This design was run with a modified .lib file in place of the original IHP SG13G2 PDK's. Gate delays, capacitances and power were changed (see the excerpt below), so these are not the results of the original IHP SG13G2. The PDK's .lef, .gds and wire RC files are unchanged.

**src/rtl/mem_bus_if.sv**
```systemverilog
// Data-memory bus between the MEM stage (master) and data memory (slave).
interface mem_bus_if;
    logic        bus_req;
    logic        bus_we;
    logic [31:0] bus_addr;
    logic [31:0] bus_wdata;
    logic [3:0]  bus_wstrb;
    logic [31:0] bus_rdata;
    logic        bus_ack;

    modport master (
        output bus_req, bus_we, bus_addr, bus_wdata, bus_wstrb,
        input  bus_rdata, bus_ack
    );

    modport slave (
        input  bus_req, bus_we, bus_addr, bus_wdata, bus_wstrb,
        output bus_rdata, bus_ack
    );
endinterface

```
**src/rtl/mem_access_unit.sv**
```systemverilog
// MEM stage: runs loads/stores over a variable-latency data bus,
// extends load data and stalls the front end until the access completes.
module mem_access_unit #(
    parameter int unsigned TIMEOUT_CYCLES = 16
) (
    input  logic        clk,
    input  logic        reset,
    input  logic [31:0] alu_result_m,
    input  logic [31:0] write_data_m,
    input  logic        mem_write_m,
    input  logic        mem_read_m,
    input  logic [2:0]  funct3_m,
    output logic [31:0] rd_data,
    output logic        stall_m,
    output logic        misaligned_m,
    output logic        bus_err_m,
    mem_bus_if.master   bus
);
    localparam int CW = $clog2(TIMEOUT_CYCLES + 1);

    typedef enum logic [1:0] {IDLE, WAIT, DONE} state_t;

    state_t        state, state_n;
    logic [CW-1:0] cnt, cnt_n;
    logic [31:0]   rd_n, ld_data, cap_data;
    logic [15:0]   ld_half;
    logic [7:0]    ld_byte;
    logic          access, is_store, is_byte, is_half, misaligned;
    logic          req, stall, err_n, mis_n;

    // A store wins when both read and write are asserted
    assign access   = mem_read_m | mem_write_m;
    assign is_store = mem_write_m;
    assign is_byte  = funct3_m[1:0] == 2'b00;
    assign is_half  = funct3_m[1:0] == 2'b01;

    assign misaligned = (is_half & alu_result_m[0])
                      | (~is_byte & ~is_half & (alu_result_m[1:0] != 2'b00));

    assign ld_byte = 8'(bus.bus_rdata >> {alu_result_m[1:0], 3'b000});
    assign ld_half = alu_result_m[1] ? bus.bus_rdata[31:16]
                                     : bus.bus_rdata[15:0];

    always_comb begin
        unique case (funct3_m)
            3'b000:  ld_data = {{24{ld_byte[7]}}, ld_byte};
            3'b100:  ld_data = {24'h0, ld_byte};
            3'b001:  ld_data = {{16{ld_half[15]}}, ld_half};
            3'b101:  ld_data = {16'h0, ld_half};
            default: ld_data = bus.bus_rdata;
        endcase
    end

    assign cap_data = is_store ? 32'h0 : ld_data;

    assign bus.bus_we   = is_store;
    assign bus.bus_addr = {alu_result_m[31:2], 2'b00};

    always_comb begin
        bus.bus_wstrb = 4'b0000;
        bus.bus_wdata = write_data_m;
        if (is_store) begin
            unique case (1'b1)
                is_byte: begin
                    bus.bus_wstrb = 4'b0001 << alu_result_m[1:0];
                    bus.bus_wdata = {4{write_data_m[7:0]}};
                end
                is_half: begin
                    bus.bus_wstrb = alu_result_m[1] ? 4'b1100 : 4'b0011;
                    bus.bus_wdata = {2{write_data_m[15:0]}};
                end
                default: bus.bus_wstrb = 4'b1111;
            endcase
        end
    end

    // cnt counts stalled cycles, so the timeout bounds total stall length
    always_comb begin
        state_n = state;
        cnt_n   = cnt;
        rd_n    = rd_data;
        req     = 1'b0;
        stall   = 1'b0;
        err_n   = 1'b0;
        mis_n   = 1'b0;
        unique case (state)
            IDLE: begin
                if (!access) begin
                    rd_n = 32'h0;
                end else if (misaligned) begin
                    mis_n = 1'b1;
                    rd_n  = 32'h0;
                end else begin
                    req   = 1'b1;
                    stall = 1'b1;
                    if (bus.bus_ack) begin
                        state_n = DONE;
                        rd_n    = cap_data;
                    end else begin
                        state_n = WAIT;
                        cnt_n   = CW'(1);
                    end
                end
            end
            WAIT: begin
                req   = 1'b1;
                stall = 1'b1;
                if (bus.bus_ack) begin
                    state_n = DONE;
                    rd_n    = cap_data;
                end else if (cnt >= CW'(TIMEOUT_CYCLES - 1)) begin
                    state_n = DONE;
                    err_n   = 1'b1;
                    rd_n    = 32'h0;
                end else begin
                    cnt_n = cnt + CW'(1);
                end
            end
            DONE: begin
                state_n = IDLE;
                cnt_n   = '0;
            end
            default: state_n = IDLE;
        endcase
    end

    // Reset must drop the request at once, even mid-access
    assign bus.bus_req = req & ~reset;
    assign stall_m     = stall & ~reset;

    always_ff @(posedge clk or posedge reset) begin
        if (reset) begin
            state        <= IDLE;
            cnt          <= '0;
            rd_data      <= 32'h0;
            misaligned_m <= 1'b0;
            bus_err_m    <= 1'b0;
        end else begin
            state        <= state_n;
            cnt          <= cnt_n;
            rd_data      <= rd_n;
            misaligned_m <= mis_n;
            bus_err_m    <= err_n;
        end
    end
endmodule

```
**src/flat_wrapper.sv**
```systemverilog
// flat-port wrapper written by rule: the top's interface ports become plain ports
module mem_access_unit_flat 
#(
    parameter int unsigned TIMEOUT_CYCLES = 16
)
  (clk, reset, alu_result_m, write_data_m, mem_write_m, mem_read_m, funct3_m, rd_data, stall_m, misaligned_m, bus_err_m, bus_bus_req, bus_bus_we, bus_bus_addr, bus_bus_wdata, bus_bus_wstrb, bus_bus_rdata, bus_bus_ack);
  mem_bus_if bus_i ();
  input  logic clk;
  input  logic reset;
  input  logic [31:0] alu_result_m;
  input  logic [31:0] write_data_m;
  input  logic mem_write_m;
  input  logic mem_read_m;
  input  logic [2:0] funct3_m;
  output logic [31:0] rd_data;
  output logic stall_m;
  output logic misaligned_m;
  output logic bus_err_m;
  output wire logic [$bits(bus_i.bus_req)-1:0] bus_bus_req;
  output wire logic [$bits(bus_i.bus_we)-1:0] bus_bus_we;
  output wire logic [$bits(bus_i.bus_addr)-1:0] bus_bus_addr;
  output wire logic [$bits(bus_i.bus_wdata)-1:0] bus_bus_wdata;
  output wire logic [$bits(bus_i.bus_wstrb)-1:0] bus_bus_wstrb;
  input wire logic [$bits(bus_i.bus_rdata)-1:0] bus_bus_rdata;
  input wire logic [$bits(bus_i.bus_ack)-1:0] bus_bus_ack;
  assign bus_bus_req = bus_i.bus_req;
  assign bus_bus_we = bus_i.bus_we;
  assign bus_bus_addr = bus_i.bus_addr;
  assign bus_bus_wdata = bus_i.bus_wdata;
  assign bus_bus_wstrb = bus_i.bus_wstrb;
  assign bus_i.bus_rdata = bus_bus_rdata;
  assign bus_i.bus_ack = bus_bus_ack;
  mem_access_unit #(.TIMEOUT_CYCLES(TIMEOUT_CYCLES)) u_core (.clk(clk), .reset(reset), .alu_result_m(alu_result_m), .write_data_m(write_data_m), .mem_write_m(mem_write_m), .mem_read_m(mem_read_m), .funct3_m(funct3_m), .rd_data(rd_data), .stall_m(stall_m), .misaligned_m(misaligned_m), .bus_err_m(bus_err_m), .bus(bus_i));
endmodule
```
**config.mk**
```make
export PLATFORM = ihp-sg13g2
export DESIGN_NAME = mem_access_unit_flat
export DESIGN_NICKNAME = d
export VERILOG_FILES = /design/src/rtl/mem_bus_if.sv /design/src/rtl/mem_access_unit.sv /design/src/flat_wrapper.sv
export SDC_FILE = /design/constraint.sdc
export NUM_CORES = 1
export LEC_CHECK = 0
export BUFFER_PORTS_ARGS = -buffer_cell sg13g2_buf_2
export CAP_MARGIN = 25
export CORE_MARGIN = 20
export CORE_UTILIZATION = 25
export CTS_CLUSTER_SIZE = 6
export DETAILED_ROUTE_END_ITERATION = 6
export GPL_TIMING_DRIVEN = 0
export LIB_FILES = /design/modified/sg13g2_stdcell_typ_1p20V_25C.lib
export PLACE_DENSITY_LB_ADDON = 0.05
export SETUP_SLACK_MARGIN = 0.02
export SLEW_MARGIN = 25
export SYNTH_ARGS = -nofsm -noshare
export SYNTH_HDL_FRONTEND = slang
export SYNTH_SLANG_ARGS = --single-unit
```
**constraint.sdc**
```tcl
create_clock -name clk -period 0.87 [get_ports clk]
set_clock_uncertainty 0.05 [all_clocks]
set_input_delay 0.087 -clock clk [delete_from_list [all_inputs] [get_ports clk]]
set_output_delay 0.087 -clock clk [all_outputs]
set_load 0.1 [all_outputs]
```
**ihp-sg13g2_excerpts/config.mk**
```make
# Excerpt of ihp-sg13g2/config.mk
# A value set with ?= is a default, which the design's own settings replace.
export DONT_USE_CELLS += \
sg13g2_lgcp_1 \
sg13g2_sighold \
sg13g2_slgcp_1 \
sg13g2_dfrbp_2
export IO_PLACER_V ?= Metal2
export IO_PLACER_H ?= Metal3
export CORE_MARGIN ?= 17.5
export PLACE_DENSITY ?= 0.65
export MIN_ROUTING_LAYER    ?= Metal2
export MAX_ROUTING_LAYER    ?= Metal5
```
**ihp-sg13g2_excerpts/tech.lef**
```lef
# Excerpt of ihp-sg13g2/lef/sg13g2_tech.lef
LAYER Metal1
  TYPE ROUTING ;
  DIRECTION HORIZONTAL ;
  PITCH 0.42 ;
  WIDTH 0.16 ;
END Metal1
LAYER Metal2
  TYPE ROUTING ;
  DIRECTION VERTICAL ;
  PITCH 0.48 ;
  WIDTH 0.20 ;
END Metal2
LAYER Metal3
  TYPE ROUTING ;
  DIRECTION HORIZONTAL ;
  PITCH 0.42 ;
  WIDTH 0.20 ;
END Metal3
LAYER Metal4
  TYPE ROUTING ;
  DIRECTION VERTICAL ;
  PITCH 0.48 ;
  WIDTH 0.20 ;
END Metal4
LAYER Metal5
  TYPE ROUTING ;
  DIRECTION HORIZONTAL ;
  PITCH 0.42 ;
  WIDTH 0.20 ;
END Metal5
# Excerpt of ihp-sg13g2/lef/sg13g2_stdcell.lef
SITE CoreSite
  CLASS CORE ;
  SIZE 0.48 BY 3.78 ;
END CoreSite
```
**ihp-sg13g2_excerpts/setRC.tcl**
```tcl
# Excerpt of ihp-sg13g2/setRC.tcl
# kohm/um and pF/um, for estimates until the routed wires are extracted.
set_layer_rc -layer Metal2 -resistance 2.53519E-03 -capacitance 1.69121E-04
set_layer_rc -layer Metal3 -resistance 1.54329E-03 -capacitance 1.82832E-04
set_layer_rc -layer Metal4 -resistance 6.31424E-04 -capacitance 1.66454E-04
set_layer_rc -layer Metal5 -resistance 6.84051E-04 -capacitance 8.57431E-05
set_wire_rc -signal -resistance 2.07259E-03 -capacitance 1.73072E-04
set_wire_rc -clock -resistance 2.48603E-03 -capacitance 1.44812E-04
```
**ihp-sg13g2_excerpts/modified/cells.lib**
```liberty
/* modified .lib: these are not the original PDK's values */
/* Excerpt of the modified library that the flow read. It holds, for a selection of cell families,
   the type with the most instances after synthesis (run 1). It also covers part of the worst setup
   path after synthesis (run 1). Some of that path's arcs have their delay table, with only the
   index points near the path's slews and loads. Further tables are examples, with their first few
   index points only. Other cells, attributes and tables are omitted. */
/* /design/modified/sg13g2_stdcell_typ_1p20V_25C.lib (modified) */
library (sg13g2_stdcell_typ_1p20V_25C) {
  delay_model : table_lookup;
  capacitive_load_unit (1,pf);
  leakage_power_unit : "1pW";
  time_unit : "1ns";
  voltage_unit : "1V";
  input_threshold_pct_fall : 50;
  input_threshold_pct_rise : 50;
  nom_voltage : 1.2;
  output_threshold_pct_fall : 50;
  output_threshold_pct_rise : 50;
  slew_lower_threshold_pct_fall : 20;
  slew_lower_threshold_pct_rise : 20;
  slew_upper_threshold_pct_fall : 80;
  slew_upper_threshold_pct_rise : 80;
  power_lut_template (POWER_7x7ds1) {
    variable_1 : input_transition_time;
    variable_2 : total_output_net_capacitance;
  }
  lu_table_template (TIMING_DELAY_7x7ds1) {
    variable_1 : input_net_transition;
    variable_2 : total_output_net_capacitance;
  }
  power_lut_template (passive_POWER_7x1ds1) {
    variable_1 : input_transition_time;
  }
  cell (sg13g2_a21oi_1) {
    area : 9.072;
    cell_leakage_power : 151.11;
    pin (Y) {
      direction : "output";
      function : "!((A1*A2)+B1)";
      timing () {
        related_pin : "A1";
        timing_sense : negative_unate;
        timing_type : combinational;
        cell_rise (TIMING_DELAY_7x7ds1) {
          index_1 ("0.0186, 0.0966, 0.174");
          index_2 ("0.001, 0.0234, 0.039");
          values ( \
            "0.0464411, 0.176916, 0.266049", \
            "0.0719213, 0.20905, 0.298603", \
            "0.0858692, 0.236067, 0.326759" \
          );
        }
      }
      internal_power () {
        related_pin : "B1";
        rise_power (POWER_7x7ds1) {
          index_1 ("0.0186, 0.0966");
          index_2 ("0.001, 0.0234, 0.039");
          values ( \
            "0.00218273, 0.00261823, 0.00257806", \
            "0.00212488, 0.00237601, 0.00242276" \
          );
        }
      }
    }
    pin (A1) {
      direction : "input";
      capacitance : 0.00289336;
      rise_capacitance : 0.00286648;
      fall_capacitance : 0.00292024;
    }
    pin (A2) {
      direction : "input";
      capacitance : 0.00292751;
      rise_capacitance : 0.00297199;
      fall_capacitance : 0.00288303;
    }
    pin (B1) {
      direction : "input";
      capacitance : 0.00276316;
      rise_capacitance : 0.00283085;
      fall_capacitance : 0.00269548;
    }
  }
  cell (sg13g2_and2_1) {
    area : 9.072;
    cell_leakage_power : 185.774;
    pin (X) {
      direction : "output";
      function : "(A*B)";
    }
    pin (A) {
      direction : "input";
      capacitance : 0.00261884;
      rise_capacitance : 0.0026207;
      fall_capacitance : 0.00261696;
    }
    pin (B) {
      direction : "input";
      capacitance : 0.0026122;
      rise_capacitance : 0.00266718;
      fall_capacitance : 0.00255722;
    }
  }
  cell (sg13g2_and3_2) {
    area : 12.7008;
    pin (X) {
      direction : "output";
      function : "(A*B*C)";
      timing () {
        related_pin : "B";
        timing_sense : positive_unate;
        timing_type : combinational;
        cell_rise (TIMING_DELAY_7x7ds1) {
          index_1 ("0.0186, 0.0966, 0.174");
          index_2 ("0.001, 0.0468");
          values ( \
            "0.0750783, 0.130227", \
            "0.0952221, 0.150617", \
            "0.111277, 0.167585" \
          );
        }
      }
    }
    pin (A) {
      direction : "input";
      capacitance : 0.00263109;
      rise_capacitance : 0.00262725;
      fall_capacitance : 0.00263494;
    }
    pin (B) {
      direction : "input";
      capacitance : 0.00259968;
      rise_capacitance : 0.00264795;
      fall_capacitance : 0.0025514;
    }
    pin (C) {
      direction : "input";
      capacitance : 0.00260368;
      rise_capacitance : 0.00266354;
      fall_capacitance : 0.00254381;
    }
  }
  cell (sg13g2_buf_1) {
    area : 7.2576;
    cell_leakage_power : 166.579;
    pin (X) {
      direction : "output";
      function : "A";
      timing () {
        related_pin : "A";
        timing_sense : positive_unate;
        timing_type : combinational;
        cell_rise (TIMING_DELAY_7x7ds1) {
          index_1 ("0.3294, 0.6408, 1.263");
          index_2 ("0.0648, 0.108");
          values ( \
            "0.241526, 0.33275", \
            "0.276364, 0.367249", \
            "0.326156, 0.417164" \
          );
        }
      }
      internal_power () {
        related_pin : "A";
        rise_power (POWER_7x7ds1) {
          index_1 ("0.0186, 0.0966, 0.174");
          index_2 ("0.001, 0.0234");
          values ( \
            "0.00308579, 0.00330719", \
            "0.00293925, 0.00312072", \
            "0.00295976, 0.00309289" \
          );
        }
      }
    }
    pin (A) {
      direction : "input";
      capacitance : 0.00215022;
      rise_capacitance : 0.00217809;
      fall_capacitance : 0.00212235;
    }
  }
  cell (sg13g2_buf_4) {
    area : 14.5152;
    pin (X) {
      direction : "output";
      function : "A";
      timing () {
        related_pin : "A";
        timing_sense : positive_unate;
        timing_type : combinational;
        cell_fall (TIMING_DELAY_7x7ds1) {
          index_1 ("0.0186, 0.0966");
          index_2 ("0.001, 0.0936");
          values ( \
            "0.0474579, 0.096251", \
            "0.0758823, 0.125442" \
          );
        }
      }
    }
    pin (A) {
      direction : "input";
      capacitance : 0.00351704;
      rise_capacitance : 0.00366624;
      fall_capacitance : 0.00336785;
    }
  }
  cell (sg13g2_dfrbpq_1) {
    area : 48.9888;
    cell_leakage_power : 495.201;
    pin (Q) {
      direction : "output";
      function : "IQ";
      timing () {
        related_pin : "CLK";
        timing_sense : non_unate;
        timing_type : rising_edge;
        cell_rise (TIMING_DELAY_7x7ds1) {
          index_1 ("0.0186, 0.0966");
          index_2 ("0.001, 0.0234");
          values ( \
            "0.109418, 0.155089", \
            "0.135718, 0.181791" \
          );
        }
      }
    }
    pin (CLK) {
      direction : "input";
      capacitance : 0.00216035;
      rise_capacitance : 0.00231609;
      fall_capacitance : 0.00197865;
      internal_power () {
        rise_power (passive_POWER_7x1ds1) {
          index_1 ("0.0186, 0.0966");
          values ( \
            "0.00706995, 0.00682272" \
          );
        }
      }
    }
    pin (D) {
      direction : "input";
      capacitance : 0.0011073;
      rise_capacitance : 0.00109943;
      fall_capacitance : 0.00111518;
    }
    pin (RESET_B) {
      direction : "input";
      capacitance : 0.00396759;
      rise_capacitance : 0.00397534;
      fall_capacitance : 0.00396114;
    }
    ff (IQ,IQN) {
      clear : "RESET_B'";
      clocked_on : "CLK";
      next_state : "D";
    }
  }
  cell (sg13g2_inv_1) {
    area : 5.4432;
    cell_leakage_power : 86.3144;
    pin (Y) {
      direction : "output";
      function : "!(A)";
      timing () {
        related_pin : "A";
        timing_sense : negative_unate;
        timing_type : combinational;
        cell_rise (TIMING_DELAY_7x7ds1) {
          index_1 ("0.0186, 0.0966");
          index_2 ("0.001, 0.0234, 0.039");
          values ( \
            "0.0180969, 0.0747093, 0.112761", \
            "0.0350534, 0.112094, 0.151661" \
          );
        }
      }
    }
    pin (A) {
      direction : "input";
      capacitance : 0.00249468;
      rise_capacitance : 0.0025397;
      fall_capacitance : 0.00244967;
    }
  }
  cell (sg13g2_mux2_1) {
    area : 18.144;
    cell_leakage_power : 283.29;
    pin (X) {
      direction : "output";
      function : "(!S*A0)+(S*A1)";
      timing () {
        related_pin : "A0";
        timing_sense : positive_unate;
        timing_type : combinational;
        cell_rise (TIMING_DELAY_7x7ds1) {
          index_1 ("0.0186, 0.0966");
          index_2 ("0.001, 0.0234");
          values ( \
            "0.0544337, 0.103091", \
            "0.0789026, 0.127789" \
          );
        }
      }
    }
    pin (A0) {
      direction : "input";
      capacitance : 0.00258591;
      rise_capacitance : 0.0026254;
      fall_capacitance : 0.00254641;
    }
    pin (A1) {
      direction : "input";
      capacitance : 0.00268269;
      rise_capacitance : 0.00272202;
      fall_capacitance : 0.00264336;
    }
    pin (S) {
      direction : "input";
      capacitance : 0.00469679;
      rise_capacitance : 0.00473983;
      fall_capacitance : 0.00465375;
    }
  }
  cell (sg13g2_nand2_1) {
    area : 7.2576;
    cell_leakage_power : 151.117;
    pin (Y) {
      direction : "output";
      function : "!(A*B)";
      timing () {
        related_pin : "A";
        timing_sense : negative_unate;
        timing_type : combinational;
        cell_rise (TIMING_DELAY_7x7ds1) {
          index_1 ("0.0186, 0.0966");
          index_2 ("0.001, 0.0234, 0.039");
          values ( \
            "0.0122677, 0.0469046, 0.0702518", \
            "0.023601, 0.069937, 0.0941171" \
          );
        }
      }
    }
    pin (A) {
      direction : "input";
      capacitance : 0.00331882;
      rise_capacitance : 0.00336679;
      fall_capacitance : 0.00327085;
    }
    pin (B) {
      direction : "input";
      capacitance : 0.00342484;
      rise_capacitance : 0.00356043;
      fall_capacitance : 0.00328923;
    }
  }
  cell (sg13g2_nor2_1) {
    area : 7.2576;
    pin (Y) {
      direction : "output";
      function : "!(A+B)";
      timing () {
        related_pin : "B";
        timing_sense : negative_unate;
        timing_type : combinational;
        cell_fall (TIMING_DELAY_7x7ds1) {
          index_1 ("0.0186, 0.0966");
          index_2 ("0.001, 0.0234, 0.039");
          values ( \
            "0.013602, 0.0457192, 0.0670908", \
            "0.0267818, 0.0742642, 0.0974584" \
          );
        }
      }
    }
    pin (A) {
      direction : "input";
      capacitance : 0.00337515;
      rise_capacitance : 0.00334352;
      fall_capacitance : 0.00340679;
    }
    pin (B) {
      direction : "input";
      capacitance : 0.00324016;
      rise_capacitance : 0.00332197;
      fall_capacitance : 0.00315833;
    }
  }
  cell (sg13g2_nor2b_1) {
    area : 9.072;
    cell_leakage_power : 160.217;
    pin (Y) {
      direction : "output";
      function : "!(A+!B_N)";
    }
    pin (A) {
      direction : "input";
      capacitance : 0.00324506;
      rise_capacitance : 0.00332709;
      fall_capacitance : 0.00316303;
    }
    pin (B_N) {
      direction : "input";
      capacitance : 0.00251518;
      rise_capacitance : 0.0025487;
      fall_capacitance : 0.00248167;
    }
  }
  cell (sg13g2_nor3_1) {
    area : 9.072;
    pin (Y) {
      direction : "output";
      function : "!(A+B+C)";
      timing () {
        related_pin : "C";
        timing_sense : negative_unate;
        timing_type : combinational;
        cell_rise (TIMING_DELAY_7x7ds1) {
          index_1 ("0.0186, 0.0966, 0.174");
          index_2 ("0.039, 0.0648, 0.108");
          values ( \
            "0.243361, 0.383208, 0.617147", \
            "0.261931, 0.402162, 0.637", \
            "0.28054, 0.42091, 0.655216" \
          );
        }
      }
    }
    pin (A) {
      direction : "input";
      capacitance : 0.00334219;
      rise_capacitance : 0.00329684;
      fall_capacitance : 0.00338752;
    }
    pin (B) {
      direction : "input";
      capacitance : 0.00335471;
      rise_capacitance : 0.00334404;
      fall_capacitance : 0.00336539;
    }
    pin (C) {
      direction : "input";
      capacitance : 0.00321762;
      rise_capacitance : 0.00330356;
      fall_capacitance : 0.00313169;
    }
  }
  cell (sg13g2_o21ai_1) {
    area : 9.072;
    cell_leakage_power : 134.238;
    pin (Y) {
      direction : "output";
      function : "!((A1+A2)*B1)";
      timing () {
        related_pin : "A1";
        timing_sense : negative_unate;
        timing_type : combinational;
        cell_rise (TIMING_DELAY_7x7ds1) {
          index_1 ("0.0186, 0.0966");
          index_2 ("0.001, 0.0234");
          values ( \
            "0.0380997, 0.127467", \
            "0.0543485, 0.145938" \
          );
        }
      }
    }
    pin (A1) {
      direction : "input";
      capacitance : 0.00387728;
      rise_capacitance : 0.00398381;
      fall_capacitance : 0.00377076;
    }
    pin (A2) {
      direction : "input";
      capacitance : 0.00384169;
      rise_capacitance : 0.00405667;
      fall_capacitance : 0.00362671;
    }
    pin (B1) {
      direction : "input";
      capacitance : 0.00369107;
      rise_capacitance : 0.00379456;
      fall_capacitance : 0.00358759;
    }
  }
  cell (sg13g2_or3_1) {
    area : 12.7008;
    cell_leakage_power : 209.708;
    pin (X) {
      direction : "output";
      function : "(A+B+C)";
      timing () {
        related_pin : "A";
        timing_sense : positive_unate;
        timing_type : combinational;
        cell_rise (TIMING_DELAY_7x7ds1) {
          index_1 ("0.0186, 0.0966");
          index_2 ("0.001, 0.0234");
          values ( \
            "0.0561641, 0.115011", \
            "0.0917345, 0.150925" \
          );
        }
      }
    }
    pin (A) {
      direction : "input";
      capacitance : 0.00215321;
      rise_capacitance : 0.00216199;
      fall_capacitance : 0.00214444;
    }
    pin (B) {
      direction : "input";
      capacitance : 0.00209793;
      rise_capacitance : 0.00212844;
      fall_capacitance : 0.00206743;
    }
    pin (C) {
      direction : "input";
      capacitance : 0.00199456;
      rise_capacitance : 0.00207449;
      fall_capacitance : 0.00191463;
    }
  }
  cell (sg13g2_tielo) {
    area : 7.2576;
    cell_leakage_power : 77.5163;
    pin (L_LO) {
      direction : "output";
      function : "0";
    }
  }
}
```
Results with the modified .lib:
======== Use of the excerpt's cells after synthesis (run 1) ========
instances and area
  cell              count  area (sq um)
  buf_1             60     435.5
  dfrbpq_1          41     2008.5
  a21oi_1           38     344.7
  nand2_1           33     239.5
  o21ai_1           31     281.2
  nor2b_1           20     181.4
  mux2_1            18     326.6
  nor2_1            17     123.4
  inv_1             11     59.9
  and2_1            7      63.5
  nor3_1            4      36.3
  buf_4             3      43.5
  and3_2            1      12.7
  or3_1             1      12.7
  tielo             1      7.3
  other types (14)  87     1104.3
  all cells         373    5281.0

======== Slew, load and delay along the worst setup path after synthesis (run 1) ========
Ideal clock, no wire load.
launch
  path kind ............................... input -> output
  input arrival ........................... 0.0870 ns
arc by arc
  cell     pins     edges         slew at the input (ns)  fanout  load capacitance (pF)  arc delay (ns)  output arrival (ns)
  buf_4    A to X   fall to fall  0.0000                  9       0.0310                 0.0564          0.1434
  o21ai_1  A1 to Y  fall to rise  0.0286                  4       0.0118                 0.0836          0.2270
  and3_2   B to X   rise to rise  0.0867                  4       0.0121                 0.1061          0.3332
  nor2_1   B to Y   rise to fall  0.0321                  1       0.0031                 0.0192          0.3523
  nor3_1   C to Y   fall to rise  0.0224                  2       0.1022                 0.5866          0.9389
  buf_1    A to X   rise to rise  0.7890                  1       0.1000                 0.3623          1.3012
at the end point
  arrival ................................. 1.3012 ns
  data required time ...................... 0.7330 ns
  slack ................................... -0.5682 ns

Results with the modified .lib:
==> results of run 1 <==
-- cell usage in the layout (no fill, tap or decap), types with 4 or more instances in the layout --
cell,Yosys,routed
a21oi_2,1,18
dfrbpq_1,41,41
a21oi_1,38,21
a21o_1,27,27
buf_8,2,41
inv_1,11,10
a221oi_1,17,17
a22oi_1,18,18
mux2_1,18,10
nor2b_1,20,20
nor2_2,0,4
nor2_1,17,13
nand2_1,33,31
and2_1,7,7
mux2_2,0,8
buf_4,3,22
nand3_1,4,4
buf_16,0,4
buf_2,5,159
buf_1,60,75
o21ai_1,31,31
-- layer usage --
metal,global-route usage (%),up-vias
Metal5,0,-
Metal3,12.0,50
Metal4,0,0
Metal1,-,1777
Metal2,18.8,1521
-- final cells by class --
type / instances / area [um^2] / area share [%]
Buffer: 68 / 733 / 8.80
Sequential cell: 41 / 2010 / 24.1
Multi-Input combinational cell: 250 / 2780 / 33.4
Clock buffer: 16 / 263 / 3.16
Tie cell: 2 / 14.5 / 0.174
Inverter: 11 / 65.3 / 0.784
Timing Repair Buffer: 217 / 2460 / 29.5
-- per-stage QoR --
step / hold slack, ps / std cells
after detailed placement: 127 / 576
after global placement: 124 / 546
final: 34.0 / 605
after global routing: 26.7 / 605
after CTS: 21.5 / 600
after floorplan: 74.3 / 374
-- registers in the layout (all words and copies together) (netlist names) --
register	flops
u_core.rd_data	32
u_core.state	2
u_core.bus_err_m	1
u_core.misaligned_m	1
u_core.cnt	5
-- critical path: cells and delay by family --
kind	cells	cell delay, ps
mux	1	100
compound gates	3	280
buf+inv	5	250
simple gates	1	120
-- what timing repair did --
action                                  4_1_cts  5_1_grt
hold buffers                                  0        0
endpoints found under the setup margin       62       51
resized for setup                            78       43
pin swaps                                    11        8
setup buffers                                10        5
-- power groups by stage --
| stage | sequential [uW] | clock, uW | combinational (uW) |
|---|---|---|---|
| 2_1_floorplan | 2100 | 0 | 1180 |
| 3_3_place_gp | 1840 | 0 | 1850 |
| 3_5_place_dp | 1840 | 0 | 1880 |
| 4_1_cts | 1830 | 1020 | 1990 |
| 5_1_grt | 1840 | 1100 | 2170 |
| 6_report | 1830 | 984 | 2050 |
-- kinds of logic after synthesis --
kind of cell	Yosys count	synth area share (%)
flip-flops	41	38.0
buffers and inverters	81	12.0
other	1	0.137
AND/OR/NAND/NOR	99	16.0
multiplexers	19	6.91
AO/OA/AOI/OAI	132	27.0
-- synthesized netlist by cell type (all sizes together) --
cell type,number
a21o,27
a21oi,39
a221oi,17
a22oi,18
and2,7
and3,3
buf,70
dfrbpq,41
inv,11
mux2,18
mux4,1
nand2,33
nand2b,3
nand3,4
nand4,3
nor2,17
nor2b,20
nor3,4
nor4,3
o21ai,31
or2,1
or3,1
tielo,1
-- final timing paths --
kind	cells after the start	start	end
setup / recovery	10	alu_result_m[1]	u_core.rd_data[23]
hold / removal	2	bus_bus_ack	u_core.state[0]
setup reg to reg	7	u_core.cnt[0]	u_core.cnt[3]
hold reg to reg	2	u_core.rd_data[2]	u_core.rd_data[2]
max in group asynchronous	5	reset	u_core.rd_data[27]
min in group asynchronous	3	reset	u_core.rd_data[16]
==> impl_metrics.csv, run 1 <==
group,metric,value,unit
timing,hold_viol,0,
detailed_routing,viasPerCell,5.53,
synth,yosys-top-cells-area,"dfrbpq_1 (38%), buf_1 (8.2%), a21oi_1 (6.5%), a21o_1 (6.5%), mux2_1 (6.2%)",
detailed_routing,drt_iter0_drc,151,
synth,yosysUniqueCellTypes,29,
synth,synth.avg_cell_area,14.2,um^2
pwr,p_clk_share,20.2,%
clock_network,clk_pin_slew,20,ps
detailed_routing,wl,19700,um
clock_network,numCtsBuffers,9,
worst_setup_path,cpPeakStageDelay,120,ps
place,dp_hpwl,16400,um
floorplanning,std_cell_rows,37,
detailed_routing,drt-pass1-iter-count,4,
flow_run,cap_violations,0,
floorplanning,core_area,20300,um^2
floorplanning,io-pin-count,209,
worst_hold_path,holdCritPathClass,"in -> reg",
clock_network,clock-root-buffer,"buf_8",
final_layout,drive_above_1_share,43.6,%
detailed_routing,wl_metal2,10600,um
detailed_routing,ant_nets,0,
pwr,switching_share,44.2,%
timing,fin_ws,13.0,ps
global_route,grt-ovfl-total,0,
clock_network,cts_max_path_buffers,2,
timing,fmax,1170,MHz
synth,yosys.area.top_type,"dfrbpq_1",
clock_network,clock_sinks,41,
synth,ys_ff_latch,41,
floorplanning,initial_core_util,26.1,%
detailed_routing,drc,0,
worst_setup_path,endpoint_kind,"flip-flop",
pwr,fin_total_pwr,4860,uW
detailed_routing,routed.top_layer,"Metal4",
timing,rsz0062_at_grt,"true",
global_route,grt_pass1_vias,3640,
synth,synth_top_area_share,38.0,%
pwr,p_leak,1.08,uW
clock_network,clock_latency,130,ps
floorplanning,dieHeight,185,um
clock_network,cts_tree,"done",
global_route,grt_pass1_wl,27900,um
detailed_routing,wl_metal4,323,um
final_layout,final_util,41.1,%
worst_setup_path,cp_slowest_cell,"a221oi_1",
clock_network,h-tree-depth,3,
place,gp_congestion,0.561,
floorplanning,die_w,185,um
pwr,power_frac_comb,42.2,%
final_layout,fin_nets,704,
worst_setup_path,required,860,ps
final_layout,final_cell_area,8330,um^2
final_layout,nFillCells,1344,
detailed_routing,dr_wl_metal3,8720,um
status,status,"finished clean",
timing,maxSlewHeadroom,90.2,%
worst_setup_path,cp_max_fo,8,
timing,period_needed,857,ps
timing,drv_fanout,0,
place,placed_area,7200,um^2
global_route,grt.total_usage,7.50,%
place,dp_slack,-343,ps
pwr,power.internal,2710,uW
timing,worst_pin_slew,245,ps
timing,maxSlewViolCount,0,
synth,yosysWarnings,1,
final_layout,diodes,0,
detailed_routing,post_drt_wl_per_cell,32.5,um
worst_setup_path,arrival,850,ps
synth,yosysSeqAreaShare,38.0,%
final_layout,synthToLayoutAreaGrowth,57.6,%
place,io_buffers,172,
detailed_routing,num_vias,3348,
timing,setup_viol,0,
floorplanning,nWellTaps,0,
timing,fin_tns_setup,0,ps
synth,syn_inst,373,
worst_setup_path,cp_cell_sequence,"buf_16 > buf_16 > mux2_1 > a221oi_1 > or3_1 > buf_8 > buf_16 > buf_16 > a21oi_2 > a21o_1",
synth,netlist_area,5280,um^2
timing,post-route-period-util,98.5,%
worst_setup_path,path_common_cell,"buf_16",
worst_setup_path,regToRegSetupSlack,50,ps
worst_setup_path,cp-start-kind,"input pin",
pwr,power.switching,2150,uW
pwr,ir_drop,7.03,mV
global_route,antenna_found_initial,0,
pwr,powerDensity,584,nW/um^2
floorplanning,dieArea,34400,um^2
worst_setup_path,critPathKind,"in -> reg",
pwr,power_frac_seq,37.6,%
global_route,grt_max_degree,9,
Power figures use the tool's default switching activity.
==> run 2, diff against run 1 <==
Settings changed: SETUP_SLACK_MARGIN 0.02 to 0.4, SLEW_MARGIN 25 to 15.
Results with the modified .lib:
==> run 2 against run 1 <==
  * Sequential share of layout area decreased by 7.4 points
  * Largest power group unchanged
  * Register-to-register slack is essentially flat
  * Utilization increased by 20 points
  * Cell count grew 16%
  * First-iteration DRC count rose by 5.3%
  * Fmax rose by 1.5%
  * Critical endpoint is now u_core.rd_data[19]
  * Clock power grew 2%
  * Clock-buffer cell count is the same
  * Total power grew 15%
  * Non-clock buffer count increased by 97
==> impl_metrics.csv, run 2 (synthesis results as in run 1) <==
group,metric,value,unit
place,dp_hpwl,17100,um
final_layout,drive_above_1_share,56.4,%
timing,fmax,1180,MHz
worst_setup_path,path_common_cell,"buf_16",
floorplanning,core_area,20300,um^2
worst_setup_path,cp_slowest_cell,"a221oi_1",
floorplanning,dieHeight,185,um
global_route,grt-ovfl-total,0,
final_layout,final_cell_area,12500,um^2
global_route,antenna_found_initial,0,
pwr,ir_drop,14.5,mV
worst_setup_path,cp_cell_sequence,"buf_16 > buf_16 > mux2_1 > a221oi_1 > or3_1 > buf_8 > buf_16 > buf_16 > a21oi_2 > a21o_1",
pwr,p_leak,0.925,uW
detailed_routing,wl,22500,um
detailed_routing,drc,0,
floorplanning,nWellTaps,0,
final_layout,nFillCells,1027,
timing,maxSlewViolCount,0,
detailed_routing,num_vias,3774,
place,placed_area,7710,um^2
final_layout,diodes,0,
pwr,powerDensity,449,nW/um^2
final_layout,layout_common_cells,"buf_1 (129), buf_2 (117), buf_16 (85), buf_8 (51), dfrbpq_2 (39)",
final_layout,fin_nets,801,
final_layout,final_util,61.5,%
worst_setup_path,timing.rr.end,"u_core.cnt[0]",
timing,whs,45.3,ps
floorplanning,std_cell_rows,37,
worst_hold_path,hold_path_startpoint,"bus_bus_ack",
clock_network,h-tree-depth,3,
worst_setup_path,crit_buf_inv,5,
place,gp_congestion,0.622,
worst_setup_path,endpoint_kind,"flip-flop",
timing,hold_viol,0,
worst_hold_path,holdPathEnd,"u_core.state[0]",
worst_hold_path,whs_path_depth,2,
timing,setup_viol,0,
pwr,fin_total_pwr,5600,uW
detailed_routing,ant_nets,0,
worst_setup_path,cp-start-kind,"input pin",
final_layout,synthToLayoutAreaGrowth,136,%
floorplanning,initial_core_util,26.1,%
detailed_routing,drt-pass1-iter-count,4,
final_layout,top_register,"u_core.rd_data",
global_route,grt_max_degree,9,
global_route,grt.total_usage,8.44,%
timing,post-route-period-util,97.1,%
timing,maxSlewHeadroom,91.8,%
worst_setup_path,critPathKind,"in -> reg",
worst_setup_path,required,860,ps
timing,rsz0062_at_grt,"true",
global_route,grt_pass1_vias,4109,
clock_network,cts_tree,"done",
clock_network,cts_max_path_buffers,2,
worst_setup_path,cp_max_fo,8,
clock_network,clock_latency,120,ps
worst_setup_path,regToRegStartpoint,"u_core.state[0]",
detailed_routing,viasPerCell,5.38,
floorplanning,dieArea,34400,um^2
timing,drv_fanout,0,
final_layout,multi_input_area,2960,um^2
worst_setup_path,regToRegSetupSlack,50,ps
clock_network,numCtsBuffers,9,
worst_setup_path,cpPeakStageDelay,120,ps
clock_network,clk_pin_slew,20,ps
detailed_routing,post_drt_wl_per_cell,32.1,um
worst_setup_path,critPathTopFamily,"compound AO/OA/AOI/OAI gates",
floorplanning,die_w,185,um
detailed_routing,drt_iter0_drc,159,
timing,worst_pin_slew,207,ps
worst_hold_path,holdCritPathClass,"in -> reg",
floorplanning,io-pin-count,209,
global_route,grt_pass1_wl,31500,um
place,io_buffers,172,
clock_network,clock_sinks,41,
final_layout,reg_top3,"u_core.rd_data x32, u_core.cnt x5, u_core.state x2",
clock_network,clock-root-buffer,"buf_8",
final_layout,register_area,2080,um^2
timing,period_needed,845,ps
status,status,"finished clean",
worst_setup_path,arrival,840,ps
worst_setup_path,reg2regPathDepth,8,
final_layout,largest_reg_flops,32,
final_layout,final_common_cell,"buf_1",
flow_run,cap_violations,0,
## run 2: cell count changes in the layout (fill, tap and decap cells not counted), moves of 10 or more
cell	change
buf_16	+81
buf_1	+54
buf_2	-42
dfrbpq_1	-39
dfrbpq_2	+39
a21oi_1	-15
a21oi_2	+15
buf_8	+10
nor2b_1	-10
nor2b_2	+10
## run 2: worst max path at each step
stage / from / to / cells after the start
final: alu_result_m[1] / u_core.rd_data[19] / 10
after global placement: u_core.cnt[0] / u_core.cnt[0] / 4
after floorplan: alu_result_m[0] / stall_m / 6
after CTS: alu_result_m[1] / u_core.rd_data[19] / 10
after global routing: alu_result_m[0] / u_core.rd_data[18] / 10
after detailed placement: alu_result_m[1] / u_core.rd_data[17] / 10
## run 2: layout make-up
class | count | area share (%)
multi-input combinational | 250 | 23.8
buffer | 70 | 9.17
sequential | 41 | 16.7
inverter | 11 | 0.946
clock buffer | 16 | 2.11
tie | 2 | 0.116
timing repair buffer | 312 | 47.2
## run 2: timing repair
action                                  in CTS  in global routing
endpoints found under the setup margin     138                121
pin swaps                                   42                 32
setup buffers                               81                 28
hold buffers                                 0                  0
resized for setup                          356                 64
## run 2: per-stage QoR
| stage | cells | TNS [ps] | setup WS (ps) |
|---|---|---|---|
| floorplan | 374 | -101 | -101 |
| global placement | 546 | -1540 | -131 |
| detailed placement | 577 | -14070 | -422 |
| CTS | 674 | 0 | 4.58 |
| global route | 702 | -24.1 | -15.3 |
| finish | 702 | 0 | 25.2 |
## run 2: power by group
group / switching [uW] / internal (uW)
registers: 87.2 / 1780
clock network: 538 / 461
logic: 1770 / 963
## run 2: metal layers
| layer | GRT usage [%] | part of all wire (%) | wire length, um | vias to the layer above |
|---|---|---|---|---|
| Metal1 | - | - | - | 1971 |
| Metal2 | 19.9 | 52 | 11700 | 1735 |
| Metal3 | 14.5 | 47 | 10500 | 68 |
| Metal4 | 0 | 1.3 | 304 | 0 |
| Metal5 | 0 | 0 | 0 | - |
==> run 3, diff against run 2 <==
Settings changed: CTS_CLUSTER_DIAMETER set to 200, PLACE_DENSITY set to 0.56, PLACE_DENSITY_LB_ADDON 0.05 to not set, SLEW_MARGIN 15 to not set.
Results with the modified .lib:
==> run 3 against run 2 <==
  * Flip-flop and latch count stayed put
  * Wire length is 4.6% higher
  * Clock power is 2.3% lower
  * Hold slack better by 9.6 ps
  * Sequential share of layout area is 0.30 points higher
  * Critical path type unchanged
  * Critical endpoint is now u_core.rd_data[25]
  * Largest cell class unchanged
  * Largest power group unchanged
  * Highest routed layer unchanged
==> impl_metrics.csv, run 3 (synthesis results as in run 1) <==
group,metric,value,unit
status,status,"finished clean",
floorplanning,dieHeight,185,um
clock_network,clock_sinks,41,
timing,maxSlewViolCount,0,
detailed_routing,ant_nets,0,
final_layout,nFillCells,972,
pwr,power.switching,2420,uW
floorplanning,dieArea,34400,um^2
floorplanning,nWellTaps,0,
final_layout,fin_nets,782,
detailed_routing,viasPerCell,5.67,
timing,maxSlewHeadroom,91.4,%
floorplanning,std_cell_rows,37,
final_layout,reg_top3,"u_core.rd_data x32, u_core.cnt x5, u_core.state x2",
pwr,fin_total_pwr,5640,uW
timing,setup_viol,0,
detailed_routing,post_drt_wl_per_cell,34.5,um
clock_network,clk_pin_slew,20,ps
global_route,grt-ovfl-total,0,
global_route,grt_pass1_wl,32100,um
pwr,p_clk_share,17.3,%
worst_setup_path,cp-start-kind,"input pin",
final_layout,final_common_cell,"buf_1",
clock_network,clock_latency,130,ps
timing,hold_viol,0,
pwr,powerDensity,461,nW/um^2
worst_setup_path,required,860,ps
place,dp_hpwl,16500,um
clock_network,cts_tree,"done",
floorplanning,io-pin-count,209,
pwr,ir_drop,9.03,mV
final_layout,final_cell_area,12200,um^2
pwr,power_frac_seq,33.1,%
final_layout,diodes,0,
detailed_routing,drc,0,
timing,period_needed,861,ps
pwr,power.internal,3220,uW
worst_hold_path,holdCritPathClass,"in -> reg",
detailed_routing,drt-pass1-iter-count,4,
final_layout,multi_input_area,3000,um^2
worst_setup_path,cp_max_fo,8,
global_route,grt.total_usage,8.55,%
final_layout,layout_common_cells,"buf_1 (114), buf_2 (112), buf_16 (80), buf_8 (56), dfrbpq_2 (39)",
global_route,grt_max_degree,9,
place,io_buffers,172,
place,gp_congestion,0.628,
floorplanning,core_area,20300,um^2
pwr,power_frac_comb,49.6,%
floorplanning,initial_core_util,26.1,%
final_layout,largest_reg_flops,32,
global_route,grt_pass1_vias,4108,
clock_network,clock-root-buffer,"buf_8",
detailed_routing,wl,23600,um
worst_setup_path,endpoint_kind,"flip-flop",
pwr,p_leak,0.950,uW
detailed_routing,drt_iter0_drc,192,
worst_setup_path,critPathKind,"in -> reg",
final_layout,drive_above_1_share,58.9,%
timing,fmax,1160,MHz
clock_network,numCtsBuffers,9,
timing,rsz0062_at_grt,"true",
pwr,switching_share,42.8,%
detailed_routing,num_vias,3874,
flow_run,cap_violations,0,
final_layout,register_area,2080,um^2
final_layout,top_register,"u_core.rd_data",
floorplanning,die_w,185,um
timing,drv_fanout,0,
place,placed_area,7700,um^2
final_layout,final_util,60.4,%
timing,worst_pin_slew,215,ps
final_layout,synthToLayoutAreaGrowth,132,%
clock_network,h-tree-depth,3,
timing,post-route-period-util,99.0,%
clock_network,cts_max_path_buffers,2,
worst_setup_path,arrival,850,ps
global_route,antenna_found_initial,0,
==> run 3: final timing paths <==
path / from / to / slack (ps) / cells past startpoint
setup / recovery: alu_result_m[0] / u_core.rd_data[25] / 9 / 10
hold / removal: bus_bus_ack / u_core.state[0] / 50 / 2
setup reg to reg: u_core.cnt[0] / u_core.cnt[0] / 20 / 5
hold reg to reg: u_core.rd_data[0] / u_core.rd_data[0] / 140 / 2
max in group asynchronous: reset / u_core.cnt[0] / 410 / 4
min in group asynchronous: reset / u_core.rd_data[30] / 160 / 3
==> run 3: critical path: stages <==
cell,delay [ps]
buf_16,50
buf_8,60
and2_1,40
a21o_1,110
buf_8,70
buf_8,50
buf_8,60
a22oi_1,130
a21oi_2,90
a21o_1,110
==> run 3: area by class of cell <==
class / instances / area share [%]
repair buffers: 293 / 45.1
inverters: 11 / 0.919
tie cells: 2 / 0.119
plain buffers: 70 / 10.2
multi-input cells: 250 / 24.5
clock buffers: 16 / 2.15
flip-flops and latches: 41 / 17.0
==> run 3: through the flow <==
step | setup WS (ps) | hold WS (ps) | instances | setup TNS (ps)
2_1_floorplan | -101 | 74.3 | 374 | -101
3_3_place_gp | -115 | 124 | 546 | -1310
3_5_place_dp | -421 | 126 | 576 | -12460
4_1_cts | 12.8 | 34.1 | 661 | 0
5_1_grt | -2.73 | 50.0 | 683 | -5.21
6_report | 8.66 | 54.9 | 683 | 0
==> run 3: layer usage <==
| layer | vias up | wire length, um | track usage (%) |
|---|---|---|---|
| Metal5 | - | 0 | 0 |
| Metal4 | 0 | 817 | 0 |
| Metal3 | 134 | 11300 | 14.9 |
| Metal2 | 1804 | 11400 | 19.8 |
| Metal1 | 1936 | - | - |
==> run 3: power groups by stage <==
| stage | registers [uW] | logic [uW] | clock network [uW] |
|---|---|---|---|
| 2_1_floorplan | 2100 | 1250 | 0 |
| 3_3_place_gp | 1840 | 1920 | 0 |
| 3_5_place_dp | 1840 | 1960 | 0 |
| 4_1_cts | 1860 | 2600 | 984 |
| 5_1_grt | 1880 | 2920 | 1080 |
| 6_report | 1870 | 2800 | 976 |
==> run 3: what timing repair did <==
action                                  4_1_cts  5_1_grt
setup buffers                                69       22
hold buffers                                  0        0
cloned                                        0        0
resized for setup                           364       53
pin swaps                                    50       28
endpoints found under the setup margin      137      123
